### src/rtl/nand_seq_pkg.sv
// Shared encodings and timing helpers for the asynchronous NAND command sequencer.
package nand_seq_pkg;

   typedef enum logic [1:0] {
      OP_CMD  = 2'd0,
      OP_ADDR = 2'd1,
      OP_READ = 2'd2,
      OP_NOP  = 2'd3
   } op_e;

   typedef enum logic [3:0] {
      ST_IDLE  = 4'd0,
      ST_SETUP = 4'd1,
      ST_WE_LO = 4'd2,
      ST_WE_HI = 4'd3,
      ST_RE_LO = 4'd4,
      ST_RE_HI = 4'd5
   } state_e;

   function automatic int unsigned tclamp(input int unsigned t);
      return (t == 0) ? 1 : t;
   endfunction

   // Timer reload for a state lasting 'cycles', minus 'skip' cycles spent elsewhere.
   function automatic logic [3:0] tload(input int unsigned cycles, input int unsigned skip);
      return (cycles > skip) ? 4'(cycles - 1 - skip) : 4'd0;
   endfunction

endpackage

### src/rtl/nand_seq_timer.sv
// Loadable 4-bit down-counter; done is high while the count sits at zero.
module nand_seq_timer (
   input  logic       clk_i,
   input  logic       rst_ni,
   input  logic       load_i,
   input  logic [3:0] val_i,
   output logic       done_o
);

   logic [3:0] cnt_q;

   always_ff @(posedge clk_i or negedge rst_ni) begin
      if (!rst_ni) begin
         cnt_q <= 4'd0;
      end else if (load_i) begin
         cnt_q <= val_i;
      end else if (cnt_q != 4'd0) begin
         cnt_q <= cnt_q - 4'd1;
      end
   end

   assign done_o = (cnt_q == 4'd0);

endmodule

### src/rtl/nand_async_cmd_seq.sv
// Asynchronous-mode NAND pin sequencer: one CMD/ADDR/READ/NOP per handshake,
// generating CLE/ALE/CE#/WE#/RE# with programmable cycle counts.
module nand_async_cmd_seq
   import nand_seq_pkg::*;
#(
   parameter int unsigned T_SETUP  = 2,
   parameter int unsigned T_WP     = 3,
   parameter int unsigned T_WH     = 2,
   parameter int unsigned T_RP     = 3,
   parameter int unsigned T_REH    = 2,
   parameter int unsigned DQ_WIDTH = 8
) (
   input  logic                v_clk0,
   input  logic                v_rstn0,
   input  logic                req_valid,
   output logic                req_ready,
   input  logic [1:0]          req_op,
   input  logic [DQ_WIDTH-1:0] req_byte,
   input  logic [1:0]          req_cen,
   input  logic                req_last,
   input  logic                cfg_wp_n,
   output logic                rsp_valid,
   output logic [DQ_WIDTH-1:0] rsp_data,
   output logic                v_ctrl_cle,
   output logic                v_ctrl_ale,
   output logic                v_ctrl_wrn,
   output logic                v_ctrl_wpn,
   output logic [1:0]          v_ctrl_cen,
   output logic                v_ctrl_wen,
   output logic                v_ctrl_wen_sel,
   output logic                v_dq_oe_n,
   output logic [DQ_WIDTH-1:0] v_wr_data_rise,
   output logic [DQ_WIDTH-1:0] v_wr_data_fall,
   input  logic [DQ_WIDTH-1:0] v_rd_data_comb,
   output logic [7:0]          v_ctrl_debug
);

   // The IDLE-entry cycle serves as the final WE#/RE# high-hold cycle, so the
   // hold states themselves last one cycle less than the programmed count.
   localparam logic [3:0] LD_SETUP = tload(tclamp(T_SETUP), 0);
   localparam logic [3:0] LD_WP    = tload(tclamp(T_WP), 0);
   localparam logic [3:0] LD_WH    = tload(tclamp(T_WH), 1);
   localparam logic [3:0] LD_RP    = tload(tclamp(T_RP), 0);
   localparam logic [3:0] LD_REH   = tload(tclamp(T_REH), 1);
   localparam bit         HAS_WH   = (tclamp(T_WH) > 1);
   localparam bit         HAS_REH  = (tclamp(T_REH) > 1);

   state_e                state_q;
   op_e                   op_q;
   logic                  ready_q, last_q, ce_held_q;
   logic                  cle_q, ale_q, wrn_q, wen_q, wpn_q, dq_oe_n_q;
   logic [1:0]            cen_q;
   logic [DQ_WIDTH-1:0]   wr_data_q, rsp_data_q;
   logic                  rsp_valid_q;

   logic                  accept;
   logic                  tmr_done;
   logic                  tmr_load_d;
   logic [3:0]            tmr_val_d;
   logic                  to_idle_d;

   assign accept = req_valid && ready_q && (state_q == ST_IDLE);

   always_comb begin
      tmr_load_d = 1'b0;
      tmr_val_d  = 4'd0;
      to_idle_d  = 1'b0;
      case (state_q)
         ST_IDLE: begin
            if (accept && (req_op != OP_NOP)) begin
               tmr_load_d = 1'b1;
               tmr_val_d  = LD_SETUP;
            end
         end
         ST_SETUP: begin
            if (tmr_done) begin
               tmr_load_d = 1'b1;
               tmr_val_d  = (op_q == OP_READ) ? LD_RP : LD_WP;
            end
         end
         ST_WE_LO: begin
            tmr_load_d = tmr_done;
            tmr_val_d  = LD_WH;
            to_idle_d  = tmr_done && !HAS_WH;
         end
         ST_RE_LO: begin
            tmr_load_d = tmr_done;
            tmr_val_d  = LD_REH;
            to_idle_d  = tmr_done && !HAS_REH;
         end
         ST_WE_HI, ST_RE_HI: to_idle_d = tmr_done;
         default: ;
      endcase
   end

   nand_seq_timer u_timer (
      .clk_i  (v_clk0),
      .rst_ni (v_rstn0),
      .load_i (tmr_load_d),
      .val_i  (tmr_val_d),
      .done_o (tmr_done)
   );

   always_ff @(posedge v_clk0 or negedge v_rstn0) begin
      if (!v_rstn0) begin
         state_q     <= ST_IDLE;
         op_q        <= OP_NOP;
         ready_q     <= 1'b1;
         last_q      <= 1'b0;
         ce_held_q   <= 1'b0;
         cle_q       <= 1'b0;
         ale_q       <= 1'b0;
         wrn_q       <= 1'b1;
         wen_q       <= 1'b1;
         wpn_q       <= 1'b0;
         dq_oe_n_q   <= 1'b1;
         cen_q       <= 2'b11;
         wr_data_q   <= '0;
         rsp_data_q  <= '0;
         rsp_valid_q <= 1'b0;
      end else begin
         wpn_q       <= cfg_wp_n;
         rsp_valid_q <= 1'b0;
         case (state_q)
            ST_IDLE: begin
               if (accept) begin
                  op_q <= op_e'(req_op);
                  if (req_op == OP_NOP) begin
                     cen_q     <= 2'b11;
                     ce_held_q <= 1'b0;
                  end else begin
                     // A held CE# switches straight to the new target, never via 11.
                     cen_q     <= req_cen;
                     cle_q     <= (req_op == OP_CMD);
                     ale_q     <= (req_op == OP_ADDR);
                     dq_oe_n_q <= !((req_op == OP_CMD) || (req_op == OP_ADDR));
                     wr_data_q <= req_byte;
                     last_q    <= req_last;
                     ready_q   <= 1'b0;
                     state_q   <= ST_SETUP;
                  end
               end
            end
            ST_SETUP: begin
               if (tmr_done) begin
                  if (op_q == OP_READ) begin
                     wrn_q   <= 1'b0;
                     state_q <= ST_RE_LO;
                  end else begin
                     wen_q   <= 1'b0;
                     state_q <= ST_WE_LO;
                  end
               end
            end
            ST_WE_LO: begin
               if (tmr_done) begin
                  wen_q   <= 1'b1;
                  state_q <= ST_WE_HI;
               end
            end
            ST_RE_LO: begin
               if (tmr_done) begin
                  wrn_q       <= 1'b1;
                  rsp_data_q  <= v_rd_data_comb;
                  rsp_valid_q <= 1'b1;
                  state_q     <= ST_RE_HI;
               end
            end
            ST_WE_HI, ST_RE_HI: ;
            default: state_q <= ST_IDLE;
         endcase
         if (to_idle_d) begin
            state_q   <= ST_IDLE;
            ready_q   <= 1'b1;
            cle_q     <= 1'b0;
            ale_q     <= 1'b0;
            dq_oe_n_q <= 1'b1;
            if (last_q) begin
               cen_q     <= 2'b11;
               ce_held_q <= 1'b0;
            end else begin
               ce_held_q <= 1'b1;
            end
         end
      end
   end

   assign req_ready      = ready_q;
   assign rsp_valid      = rsp_valid_q;
   assign rsp_data       = rsp_data_q;
   assign v_ctrl_cle     = cle_q;
   assign v_ctrl_ale     = ale_q;
   assign v_ctrl_wrn     = wrn_q;
   assign v_ctrl_wpn     = wpn_q;
   assign v_ctrl_cen     = cen_q;
   assign v_ctrl_wen     = wen_q;
   assign v_ctrl_wen_sel = 1'b1;
   assign v_dq_oe_n      = dq_oe_n_q;
   assign v_wr_data_rise = wr_data_q;
   assign v_wr_data_fall = wr_data_q;
   assign v_ctrl_debug   = {state_q, op_q, ce_held_q, rsp_valid_q};

endmodule
### config.mk
export PLATFORM = ihp-sg13g2
export DESIGN_NAME = nand_async_cmd_seq
export DESIGN_NICKNAME = d
export VERILOG_FILES = /design/src/rtl/nand_seq_pkg.sv /design/src/rtl/nand_seq_timer.sv /design/src/rtl/nand_async_cmd_seq.sv
export SDC_FILE = /design/constraint.sdc
export NUM_CORES = 1
export LEC_CHECK = 0
export ABC_AREA = 1
export BUFFER_PORTS_ARGS = -buffer_cell sg13g2_buf_2
export CORE_MARGIN = 20
export CORE_UTILIZATION = 45
export DETAILED_ROUTE_END_ITERATION = 7
export PLACE_DENSITY = 0.89
export SETUP_SLACK_MARGIN = 0.1
export SYNTH_ARGS = -nofsm -noshare
export SYNTH_HDL_FRONTEND = slang
export SYNTH_SLANG_ARGS = --single-unit
export TNS_END_PERCENT = 30
### constraint.sdc
create_clock -name v_clk0 -period 1 [get_ports v_clk0]
set_clock_uncertainty 0.1 [all_clocks]
set_input_delay 0.05 -clock v_clk0 [delete_from_list [all_inputs] [get_ports v_clk0]]
set_output_delay 0.05 -clock v_clk0 [all_outputs]
set_load 0.1 [all_outputs]
==> qor.csv, run 1 <==
stage,metric,value,unit
cts,clock-sinks,37,
floorplanning,num_rows,20,
routing,drt_first_pass_iters,4,
grt,grt_antenna_before_repair,0,
final_layout,drive_above_1_share,40.1,%
setup_path,ff2ff_setup_slack,-0.09,ns
cts,clk_pin_slew_worst_paths,0.04,ns
sta,max_slew_margin,91.0,%
setup_path,critPathSlowestCell,dfrbpq_2,
setup_path,crit_path_cell_trace,"nor2_1, nand2_2, inv_1, nand2_1, nand2_1, nand2_1, nand2_1",
sta,tightest_slew,0.225,ns
grt,grt_pass1_wl,10200,um
yosys,ys_warn_count,1,
setup_path,critPathRequiredTime,1.01,ns
grt,grt_usage,6.68,%
final_layout,area_delta_synth_final,51.7,%
floorplanning,die-area,14700,um^2
cts,cts-root-buf,buf_4,
routing,drt_iter0_markers,80,
routing,num_vias,1500,
cts,clockBufferDepth,2,
run_status,run_status,"complete, but fails checks",
yosys,synth_cell_type_count,24,
setup_path,cp_top_family,simple AND/OR/NAND/NOR gates,
setup_path,critical_path.most_common_cell,nand2_1,
yosys,synth_ff_type,dfrbpq_1,
sta,drv_fanout,0,
setup_path,crit_type,flip-flop to flip-flop,
sta,final_hold_viol_count,0,
routing,route.metal3.wl,3040,um
flow_run,cap_violations,0,
routing,vias_per_cell,5.19,
cts,clock_latency,0.23,ns
sta,fin_crit,1.09,ns
placement,portBuffers,65,
final_layout,fin_util,73.8,%
yosys,syn_nets,186,
final_layout,stdcell_count,289,
run_status,violations,negative setup slack,
placement,place_inst,237,
pwr,irDropWorstVdd,4.92,mV
yosys,synthCells,161,
setup_path,slowest_delay,0.22,ns
yosys,netlist_area,2980,um^2
final_layout,antenna_cells,0,
yosys,ys_ff_latch,37,
sta,fmax,917,MHz
sta,rsz0062_at_grt,true,
yosys,netlist_top_cells_area,"dfrbpq_1 (61%), mux2_1 (9.7%), nand2_1 (5.8%)",
placement,dp_hpwl,4870,um
floorplanning,boundaryPins,68,
yosys,yosysTopAreaCell,dfrbpq_1,
grt,first_global_vias,1524,
routing,metal2_length,3830,um
floorplanning,core_area,6130,um^2
setup_path,crit_fanout,5,
grt,grt_overflow,0,
sta,finalMaxSlewViolations,0,
routing,drtAntennaViolNets,0,
min_path,hold_path.class,primary input to flip-flop,
floorplanning,dieWidth,121,um
cts,cts_tree,done,
sta,fin_tns_setup,-0.400,ns
routing,drc,0,
setup_path,crit_arrival,1.10,ns
placement,dp_slack,-0.0621,ns
yosys,yosys.area.top_type_share,60.8,%
placement,place.gp.congestion,0.524,
floorplanning,well_tap_count,0,
grt,grt_max_degree,9,
setup_path,path_buf_inv,1,
pwr,power_density,630,nW/um^2
setup_path,critPathCaptureType,flip-flop,
pwr,p_leak,143,nW
routing,wire_per_inst,24.6,um
yosys,synth_common_cells,"dfrbpq_1 (37), nand2_1 (24), inv_1 (19), mux2_1 (16), buf_1 (12)",
sta,setup_violations,19,
yosys,yosysSeqAreaShare,60.8,%
floorplanning,fp.dieH,121,um
sta,post-route-period-util,109,%
yosys,syn_area_per_cell,18.5,um^2
sta,setup_ws,-0.0910,ns
floorplanning,start_util,48.6,%
final_layout,fillCellCount,250,
routing,drt_wl_total,7100,um
setup_path,critPathLaunchType,flip-flop,
yosys,synth.most_common_cell,dfrbpq_1,
final_layout,finalNetCount,309,
cts,cts_buffers,9,
cts,ctsHtreeMaxLevel,3,
routing,wl_metal4,232,um
==> registers in the layout, summed over array words and instances, names as in the netlist, 2 cells and up <==
| signal | flops |
|---|---|
| rsp_data | 8 |
| op_q | 2 |
| v_wr_data_fall | 8 |
| u_timer.cnt_q | 4 |
| v_ctrl_cen | 2 |
| state_q | 3 |
==> cell usage in the layout, fill, tap and decap left out <==
cell,instances
a22oi_1,1
buf_4,18
nand3_1,10
inv_2,4
buf_8,4
nor2b_1,1
xnor2_1,2
buf_2,64
tiehi,1
and2_1,1
a21o_1,1
dfrbpq_1,32
buf_16,1
o21ai_1,5
dlygate4sd3_1,23
nand2_1,19
nand2_2,7
tielo,1
nor4_1,1
inv_1,18
dfrbpq_2,5
nor2_1,4
mux2_1,16
nor2b_2,1
nand2b_1,3
inv_4,1
a21oi_1,4
nor3_2,3
nor2_2,5
a21oi_2,3
buf_1,30
==> through the flow <==
stage / cell area [um^2] / hold WS (ns) / total power [mW]
6_report: 4520 / 0.0492 / 2.85
5_1_grt: 4520 / 0.0443 / 2.93
4_1_cts: 4400 / 0.0427 / 2.87
3_5_place_dp: 3710 / 0.0424 / 2.09
3_3_place_gp: 3710 / 0.0429 / 2.09
2_1_floorplan: 3010 / -0.0178 / 2.03
==> per-layer routing <==
layer	track usage (%)	vias up	share of wire [%]
Metal5	0	-	0
Metal4	0.230	0	3.3
Metal3	10.4	47	43
Metal2	16.9	672	54
Metal1	-	781	-
==> worst min-delay path, delay by kind of cell <==
kind | cells | cell delay (ns)
buffers and inverters | 1 | 0.06
AOI/OAI and AO/OA | 2 | 0.14
and+or+nand+nor | 1 | 0.07
==> final cells by class <==
type / instances / area (um^2) / share of cell area [%]
flip-flops and latches: 37 / 1820 / 40.3
repair buffers: 127 / 1420 / 31.3
multi-input cells: 87 / 974 / 21.5
clock buffers: 13 / 160 / 3.53
inverters: 20 / 122 / 2.69
clock inverters: 3 / 16.3 / 0.361
tie cells: 2 / 14.5 / 0.321
==> what timing repair did <==
action,in CTS,in global routing
endpoints found under the setup margin,35,37
pin swaps,6,4
hold endpoints to repair,30,0
resized for setup,19,12
hold buffers,23,0
setup buffers,6,7
==> cells by family after synthesis <==
logic type / count (synthesis) / share of synthesized area (%)
simple gates: 55 / 15.2
flops: 37 / 60.8
buf+inv: 35 / 8.40
mux: 16 / 9.74
compound gates: 14 / 4.44
xor+xnor: 2 / 0.974
other cells: 2 / 0.487
==> where the power goes <==
group | switching [mW] | internal (mW)
sequential | 0.000245 | 1.98
clock | 0.340 | 0.383
combinational | 0.0594 | 0.0854
==> final timing paths <==
check                            from                to  depth (start not counted)
setup / recovery           state_q[2]        v_ctrl_wen                          7
hold / removal              req_op[1]         ce_held_q                          4
setup reg to reg           state_q[2]        v_ctrl_wen                          7
hold reg to reg            v_ctrl_wen        v_ctrl_wen                          2
max in group asynchronous     v_rstn0  u_timer.cnt_q[2]                          4
min in group asynchronous     v_rstn0       rsp_data[3]                          2
Note: power is estimated with default switching activity, not from simulation.
==> inputs of run 2 (changes only) <==
--- a/config.mk
+++ b/config.mk
@@ -5,12 +5,11 @@
 export SDC_FILE = /design/constraint.sdc
 export NUM_CORES = 1
 export LEC_CHECK = 0
-export ABC_AREA = 1
 export BUFFER_PORTS_ARGS = -buffer_cell sg13g2_buf_2
 export CORE_MARGIN = 20
 export CORE_UTILIZATION = 45
 export DETAILED_ROUTE_END_ITERATION = 7
-export PLACE_DENSITY = 0.89
+export PLACE_DENSITY = 0.88
 export SETUP_SLACK_MARGIN = 0.1
 export SYNTH_ARGS = -nofsm -noshare
 export SYNTH_HDL_FRONTEND = slang
==> run 2 against run 1 <==
Against the previous run:
- the flow still finishes with violations (negative setup slack)
- critical path depth is 2 lower
- maximum frequency rose by 2.0%
- clock power barely moved
- clock-buffer cell count unchanged
==> qor.csv, run 2 <==
stage,metric,value,unit
yosys,ys_warn_count,1,
pwr,comb_power_share,52.3,%
sta,tightest_slew,0.231,ns
setup_path,path_depth,5,
routing,num_vias,1432,
grt,grt_overflow,0,
sta,drv_fanout,0,
final_layout,stdcell_count,270,
setup_path,cp_top_family,buffers and inverters,
placement,dp_hpwl,5110,um
final_layout,drive_above_1_share,39.3,%
final_layout,finalNetCount,290,
grt,grt_usage,6.67,%
setup_path,r2r_end,rsp_data[5],
yosys,synth.most_common_cell,dfrbpq_1,
floorplanning,boundaryPins,68,
routing,wire_per_inst,26.0,um
pwr,power.share.clock,9.2,%
yosys,syn_area_per_cell,20.3,um^2
run_status,violations,negative setup slack,
setup_path,critPathRequiredTime,1.00,ns
placement,place.gp.congestion,0.549,
pwr,p_sw_share,45.2,%
grt,first_global_vias,1532,
final_layout,antenna_cells,0,
setup_path,ff2ff_setup_slack,-0.07,ns
grt,grt_pass1_wl,10400,um
routing,drt_iter0_markers,82,
min_path,hold_path.class,primary input to flip-flop,
sta,fmax,935,MHz
pwr,power_density,1780,nW/um^2
final_layout,final_common_cell,buf_2,
yosys,yosysSeqAreaShare,60.4,%
pwr,p_seq_share,38.6,%
setup_path,path_buf_inv,3,
setup_path,critPathCaptureType,flip-flop,
placement,place_inst,229,
pwr,irDropWorstVdd,13.8,mV
cts,ctsHtreeMaxLevel,3,
sta,finalMaxSlewViolations,0,
floorplanning,fp.dieH,122,um
setup_path,crit_type,flip-flop to flip-flop,
floorplanning,start_util,49.0,%
setup_path,crit_path_cell_trace,"buf_2, inv_1, nor3_2, buf_8, mux2_1",
routing,vias_per_cell,5.30,
grt,grt_antenna_before_repair,0,
grt,grt_max_degree,9,
sta,rsz0062_at_grt,true,
cts,clk_pin_slew_worst_paths,0.04,ns
yosys,synth_common_cells,"dfrbpq_1 (37), mux2_1 (19), inv_1 (14), buf_1 (12), o21ai_1 (8)",
pwr,intPower,4.32,mW
yosys,yosys.area.top_type_share,60.4,%
yosys,synth_ff_type,dfrbpq_1,
pwr,p_leak,148,nW
flow_run,cap_violations,0,
setup_path,crit_arrival,1.07,ns
floorplanning,well_tap_count,0,
yosys,netlist_area,3000,um^2
final_layout,fin_util,72.4,%
final_layout,area_delta_synth_final,47.9,%
cts,clock_latency,0.22,ns
floorplanning,num_rows,20,
sta,fin_crit,1.07,ns
setup_path,critPathLaunchType,flip-flop,
floorplanning,core_area,6130,um^2
sta,final_hold_viol_count,0,
yosys,yosysTopAreaCell,dfrbpq_1,
placement,portBuffers,65,
sta,max_slew_margin,90.8,%
routing,drc,0,
final_layout,layout_common_cells,"buf_2 (70), dfrbpq_1 (33), buf_1 (25)",
setup_path,crit_path_start,state_q[2],
setup_path,r2r_cells,5,
yosys,netlist_top_cells_area,"dfrbpq_1 (60%), mux2_1 (11%), buf_1 (2.9%)",
cts,cts_tree,done,
floorplanning,dieWidth,122,um
sta,post-route-period-util,107,%
pwr,p_switching,3.57,mW
sta,setup_violations,27,
sta,setup_ws,-0.0694,ns
floorplanning,die-area,14800,um^2
yosys,synthCells,148,
yosys,syn_nets,173,
run_status,run_status,"complete, but fails checks",
setup_path,critPathSlowestCell,dfrbpq_2,
yosys,ys_ff_latch,37,
routing,drt_first_pass_iters,4,
routing,drtAntennaViolNets,0,
setup_path,slowest_delay,0.19,ns
cts,cts_buffers,9,
cts,cts-root-buf,buf_4,
setup_path,crit_fanout,8,
yosys,synth_cell_type_count,30,
cts,clock-sinks,37,
cts,clockBufferDepth,2,
setup_path,crit_path_end,rsp_data[5],
routing,drt_wl_total,7020,um
setup_path,r2r_start,state_q[2],
[run 2: cell count changes after synthesis, sizes merged, moves of 2 or more]
| cell | change |
|---|---|
| mux2 | +3 |
| inv | -6 |
| nor4 | +2 |
| a22oi | +2 |
| nand2 | -23 |
| and2 | +3 |
| buf | +2 |
| nand2b | +2 |
| nand3 | -3 |
| or2 | +2 |
| o21ai | +3 |
| or4 | +2 |
| nor2 | -4 |
| a21oi | -2 |
[run 2: worst reg2reg max path, stage delays in order (launching register included)]
cell and delay, ns:
dfrbpq_2 0.19, buf_2 0.12, inv_1 0.11, nor3_2 0.15, buf_8 0.12, mux2_1 0.16
[run 2: logic make-up (layout without fill, tap and decap cells)]
kind of cell	after synthesis	count (layout)	share of synthesized area [%]
AO/OA/AOI/OAI	19	19	6.34
XOR/XNOR	2	2	0.967
buffers and inverters	31	153	7.61
flip-flops	37	37	60.4
multiplexers	19	19	11.5
other	2	2	0.483
AND/OR/NAND/NOR	38	38	12.7
[run 2: per-layer routing]
layer   vias to the layer above  track usage (%)  wire length, um
Metal5                        -                0                4
Metal4                        2                0               44
Metal3                       19             12.0             3440
Metal2                      657             14.9             3530
Metal1                      754                -                -
[run 2: final cells by class]
type / instances / area [um^2]
clock buffer: 13 / 160
clock inverter: 3 / 16.3
fill: 250 / 1690
inverter: 14 / 83.5
multi-input combinational: 78 / 996
sequential: 37 / 1820
tie: 2 / 14.5
timing repair buffer: 123 / 1350
[run 2: what timing repair did]
action                                  in CTS  in global routing
endpoints found under the hold margin       26                  0
endpoints found under the setup margin      40                 40
gates resized for setup                     11                 13
hold buffers                                23                  0
setup buffers                                2                  0
pin swaps                                   12                  4
cloned                                       0                  0
[run 2: how the worst min path moves through the flow]
stage	start	end	cells past startpoint
2_1_floorplan	cfg_wp_n	v_ctrl_wpn	0
3_3_place_gp	cfg_wp_n	v_ctrl_wpn	1
3_5_place_dp	cfg_wp_n	v_ctrl_wpn	1
4_1_cts	req_op[1]	op_q[1]	4
5_1_grt	req_op[1]	op_q[1]	4
6_report	req_op[1]	op_q[1]	4
[run 2: power groups by stage]
stage	Sequential, mW	Combinational (mW)	Clock, mW
after global routing	3.10	4.28	0.807
after floorplan	4.13	1.97	0
final	3.04	4.12	0.723
after global placement	3.04	3.80	0
after detailed placement	3.06	3.85	0
after CTS	3.04	3.99	0.741
[run 2: per-stage QoR]
stage          instance area [um^2]  hold slack [ns]  power [mW]  setup slack, ns  TNS, ns
6_report                       4440           0.0201        7.89          -0.0694   -0.913
5_1_grt                        4440          0.00540        8.19           -0.120    -2.48
4_1_cts                        4360         0.000415        7.77          -0.0712    -1.12
3_5_place_dp                   3740           0.0457        6.91          -0.0813   -0.954
3_3_place_gp                   3740           0.0418        6.84          -0.0335   -0.391
2_1_floorplan                  3040          -0.0178        6.09           -0.233    -5.54
==> inputs of run 3 (changes only) <==
==> constraint.sdc (replaced) <==
create_clock -name v_clk0 -period 1 [get_ports v_clk0]
set_clock_uncertainty 0.1 [all_clocks]
set_input_delay 0.05 -clock v_clk0 [delete_from_list [all_inputs] [get_ports v_clk0]]
set_output_delay 0.05 -clock v_clk0 [all_outputs]
set_load 0.005 [all_outputs]
==> run 3 against run 2 <==
Against the previous run:
- the flow still finishes with violations (negative setup slack)
- critical path depth is 1 higher
- register-to-register slack got worse by 0.05 ns
- clock-buffer cell count is the same
- critical endpoint is now state_q[1]
- largest power group is now registers
==> qor.csv, run 3 (synthesized netlist as in run 2, its figures left out) <==
stage,metric,value,unit
cts,cts_tree,done,
setup_path,crit_type,flip-flop to flip-flop,
setup_path,r2r_start,u_timer.cnt_q[1],
floorplanning,well_tap_count,0,
pwr,intPower,4.24,mW
sta,finalMaxSlewViolations,0,
routing,drc,0,
grt,grt_usage,6.49,%
cts,cts_buffers,9,
pwr,irDropWorstVdd,22.5,mV
setup_path,ff2ff_setup_slack,-0.12,ns
setup_path,slowest_delay,0.21,ns
setup_path,path_buf_inv,2,
placement,place_inst,230,
floorplanning,fp.dieH,122,um
run_status,violations,negative setup slack,
sta,drv_fanout,0,
pwr,power_density,1270,nW/um^2
pwr,p_sw_share,24.6,%
sta,final_hold_viol_count,0,
placement,place.gp.congestion,0.516,
floorplanning,die-area,14800,um^2
floorplanning,boundaryPins,68,
pwr,p_seq_share,54.2,%
floorplanning,num_rows,20,
pwr,p_switching,1.38,mW
sta,fin_crit,1.12,ns
routing,drtAntennaViolNets,0,
pwr,comb_power_share,33.1,%
flow_run,cap_violations,0,
cts,ctsHtreeMaxLevel,3,
placement,portBuffers,65,
setup_path,critPathLaunchType,flip-flop,
final_layout,final_common_cell,buf_2,
min_path,hold_path.class,primary input to flip-flop,
final_layout,drive_above_1_share,39.6,%
final_layout,layout_common_cells,"buf_2 (76), dfrbpq_1 (34), buf_1 (24)",
setup_path,critPathCaptureType,flip-flop,
sta,setup_ws,-0.120,ns
floorplanning,core_area,6130,um^2
grt,grt_antenna_before_repair,0,
setup_path,critPathRequiredTime,1.00,ns
cts,cts-root-buf,buf_4,
setup_path,crit_arrival,1.12,ns
final_layout,finalNetCount,293,
placement,dp_hpwl,5090,um
sta,setup_violations,26,
final_layout,stdcell_count,273,
cts,clk_pin_slew_worst_paths,0.04,ns
pwr,p_total,5.63,mW
sta,holdWs,0.0659,ns
setup_path,cp_top_family,simple AND/OR/NAND/NOR gates,
routing,wire_per_inst,25.2,um
min_path,min_from,req_valid,
sta,max_slew_margin,89.5,%
setup_path,critPathSlowestCell,nor4_2,
sta,fmax,893,MHz
pwr,p_leak,147,nW
routing,drt_wl_total,6890,um
run_status,run_status,"complete, but fails checks",
setup_path,crit_fanout,4,
final_layout,antenna_cells,0,
grt,grt_pass1_wl,10200,um
sta,tightest_slew,0.263,ns
sta,rsz0062_at_grt,true,
cts,clock_latency,0.22,ns
routing,drt_iter0_markers,109,
routing,vias_per_cell,5.23,
grt,first_global_vias,1495,
final_layout,area_delta_synth_final,47.9,%
cts,clockBufferDepth,2,
setup_path,crit_path_start,u_timer.cnt_q[1],
final_layout,fin_util,72.4,%
cts,clock-sinks,37,
floorplanning,dieWidth,122,um
routing,drt_first_pass_iters,4,
sta,post-route-period-util,112,%
setup_path,crit_path_cell_trace,"nor4_2, buf_2, buf_1, nand3_1, mux2_1, nor2_2",
floorplanning,start_util,49.0,%
grt,grt_max_degree,9,
pwr,power.share.clock,12.6,%
routing,num_vias,1428,
grt,grt_overflow,0,
## run 3: cell count changes in the layout (fill, tap and decap cells not counted)
cell,change
buf_1,-1
dfrbpq_2,-1
buf_2,+6
nor3_1,+1
inv_1,+1
nor2_2,+1
nor3_2,-1
inv_2,-1
buf_4,-3
buf_8,+2
nor2_1,-1
dfrbpq_1,+1
buf_16,-1
## run 3: worst reg2reg max path, delay by kind of cell (launching register included)
kind / cells / stage delay (ns)
and+or+nand+nor: 3 / 0.36
muxes: 1 / 0.15
DFF: 1 / 0.19
buffers and inverters: 2 / 0.21
## run 3: power by group through the flow
| stage | registers [mW] | logic (mW) | clock network, mW |
|---|---|---|---|
| global placement | 3.04 | 1.62 | 0 |
| floorplan | 3.04 | 0.883 | 0 |
| detailed placement | 3.06 | 1.66 | 0 |
| finish | 3.05 | 1.86 | 0.712 |
| CTS | 3.05 | 1.83 | 0.731 |
| global route | 3.10 | 2.04 | 0.794 |
## run 3: final cells by class
| type | instances | area, um^2 |
|---|---|---|
| clock buffers | 13 | 160 |
| clock inverters | 3 | 16.3 |
| fillers | 256 | 1690 |
| inverters | 14 | 81.6 |
| multi-input cells | 78 | 992 |
| flip-flops and latches | 37 | 1820 |
| tie cells | 2 | 14.5 |
| repair buffers | 126 | 1360 |
## run 3: stage by stage
step	area [um^2]	worst slack, ns	TNS, ns
floorplan	3040	-0.173	-2.46
global placement	3770	-0.0877	-1.31
detailed placement	3770	-0.130	-2.35
CTS	4420	-0.125	-2.35
global route	4440	-0.202	-4.05
finish	4440	-0.120	-2.03
## run 3: what timing repair did
| action | in CTS | in global routing |
|---|---|---|
| setup endpoints to repair | 37 | 37 |
| endpoints found under the hold margin | 30 | 0 |
| gates resized for setup | 16 | 4 |
| setup buffers | 4 | 0 |
| pin swaps | 12 | 3 |
| hold buffers | 23 | 0 |
## run 3: per-layer routing
metal   vias up  GRT usage, %  routed length, um
Metal1      765             -                  -
Metal2      645          15.1               3330
Metal3       18          11.3               3470
Metal4        0             0                 91
Metal5        -             0                  0
## run 3: final timing paths
| path | cells past startpoint | end |
|---|---|---|
| setup / recovery | 6 | state_q[1] |
| hold / removal | 4 | last_q |
| setup reg to reg | 6 | state_q[1] |
| hold reg to reg | 2 | ce_held_q |
| max in group asynchronous | 4 | v_wr_data_fall[2] |
| min in group asynchronous | 2 | v_ctrl_wrn |
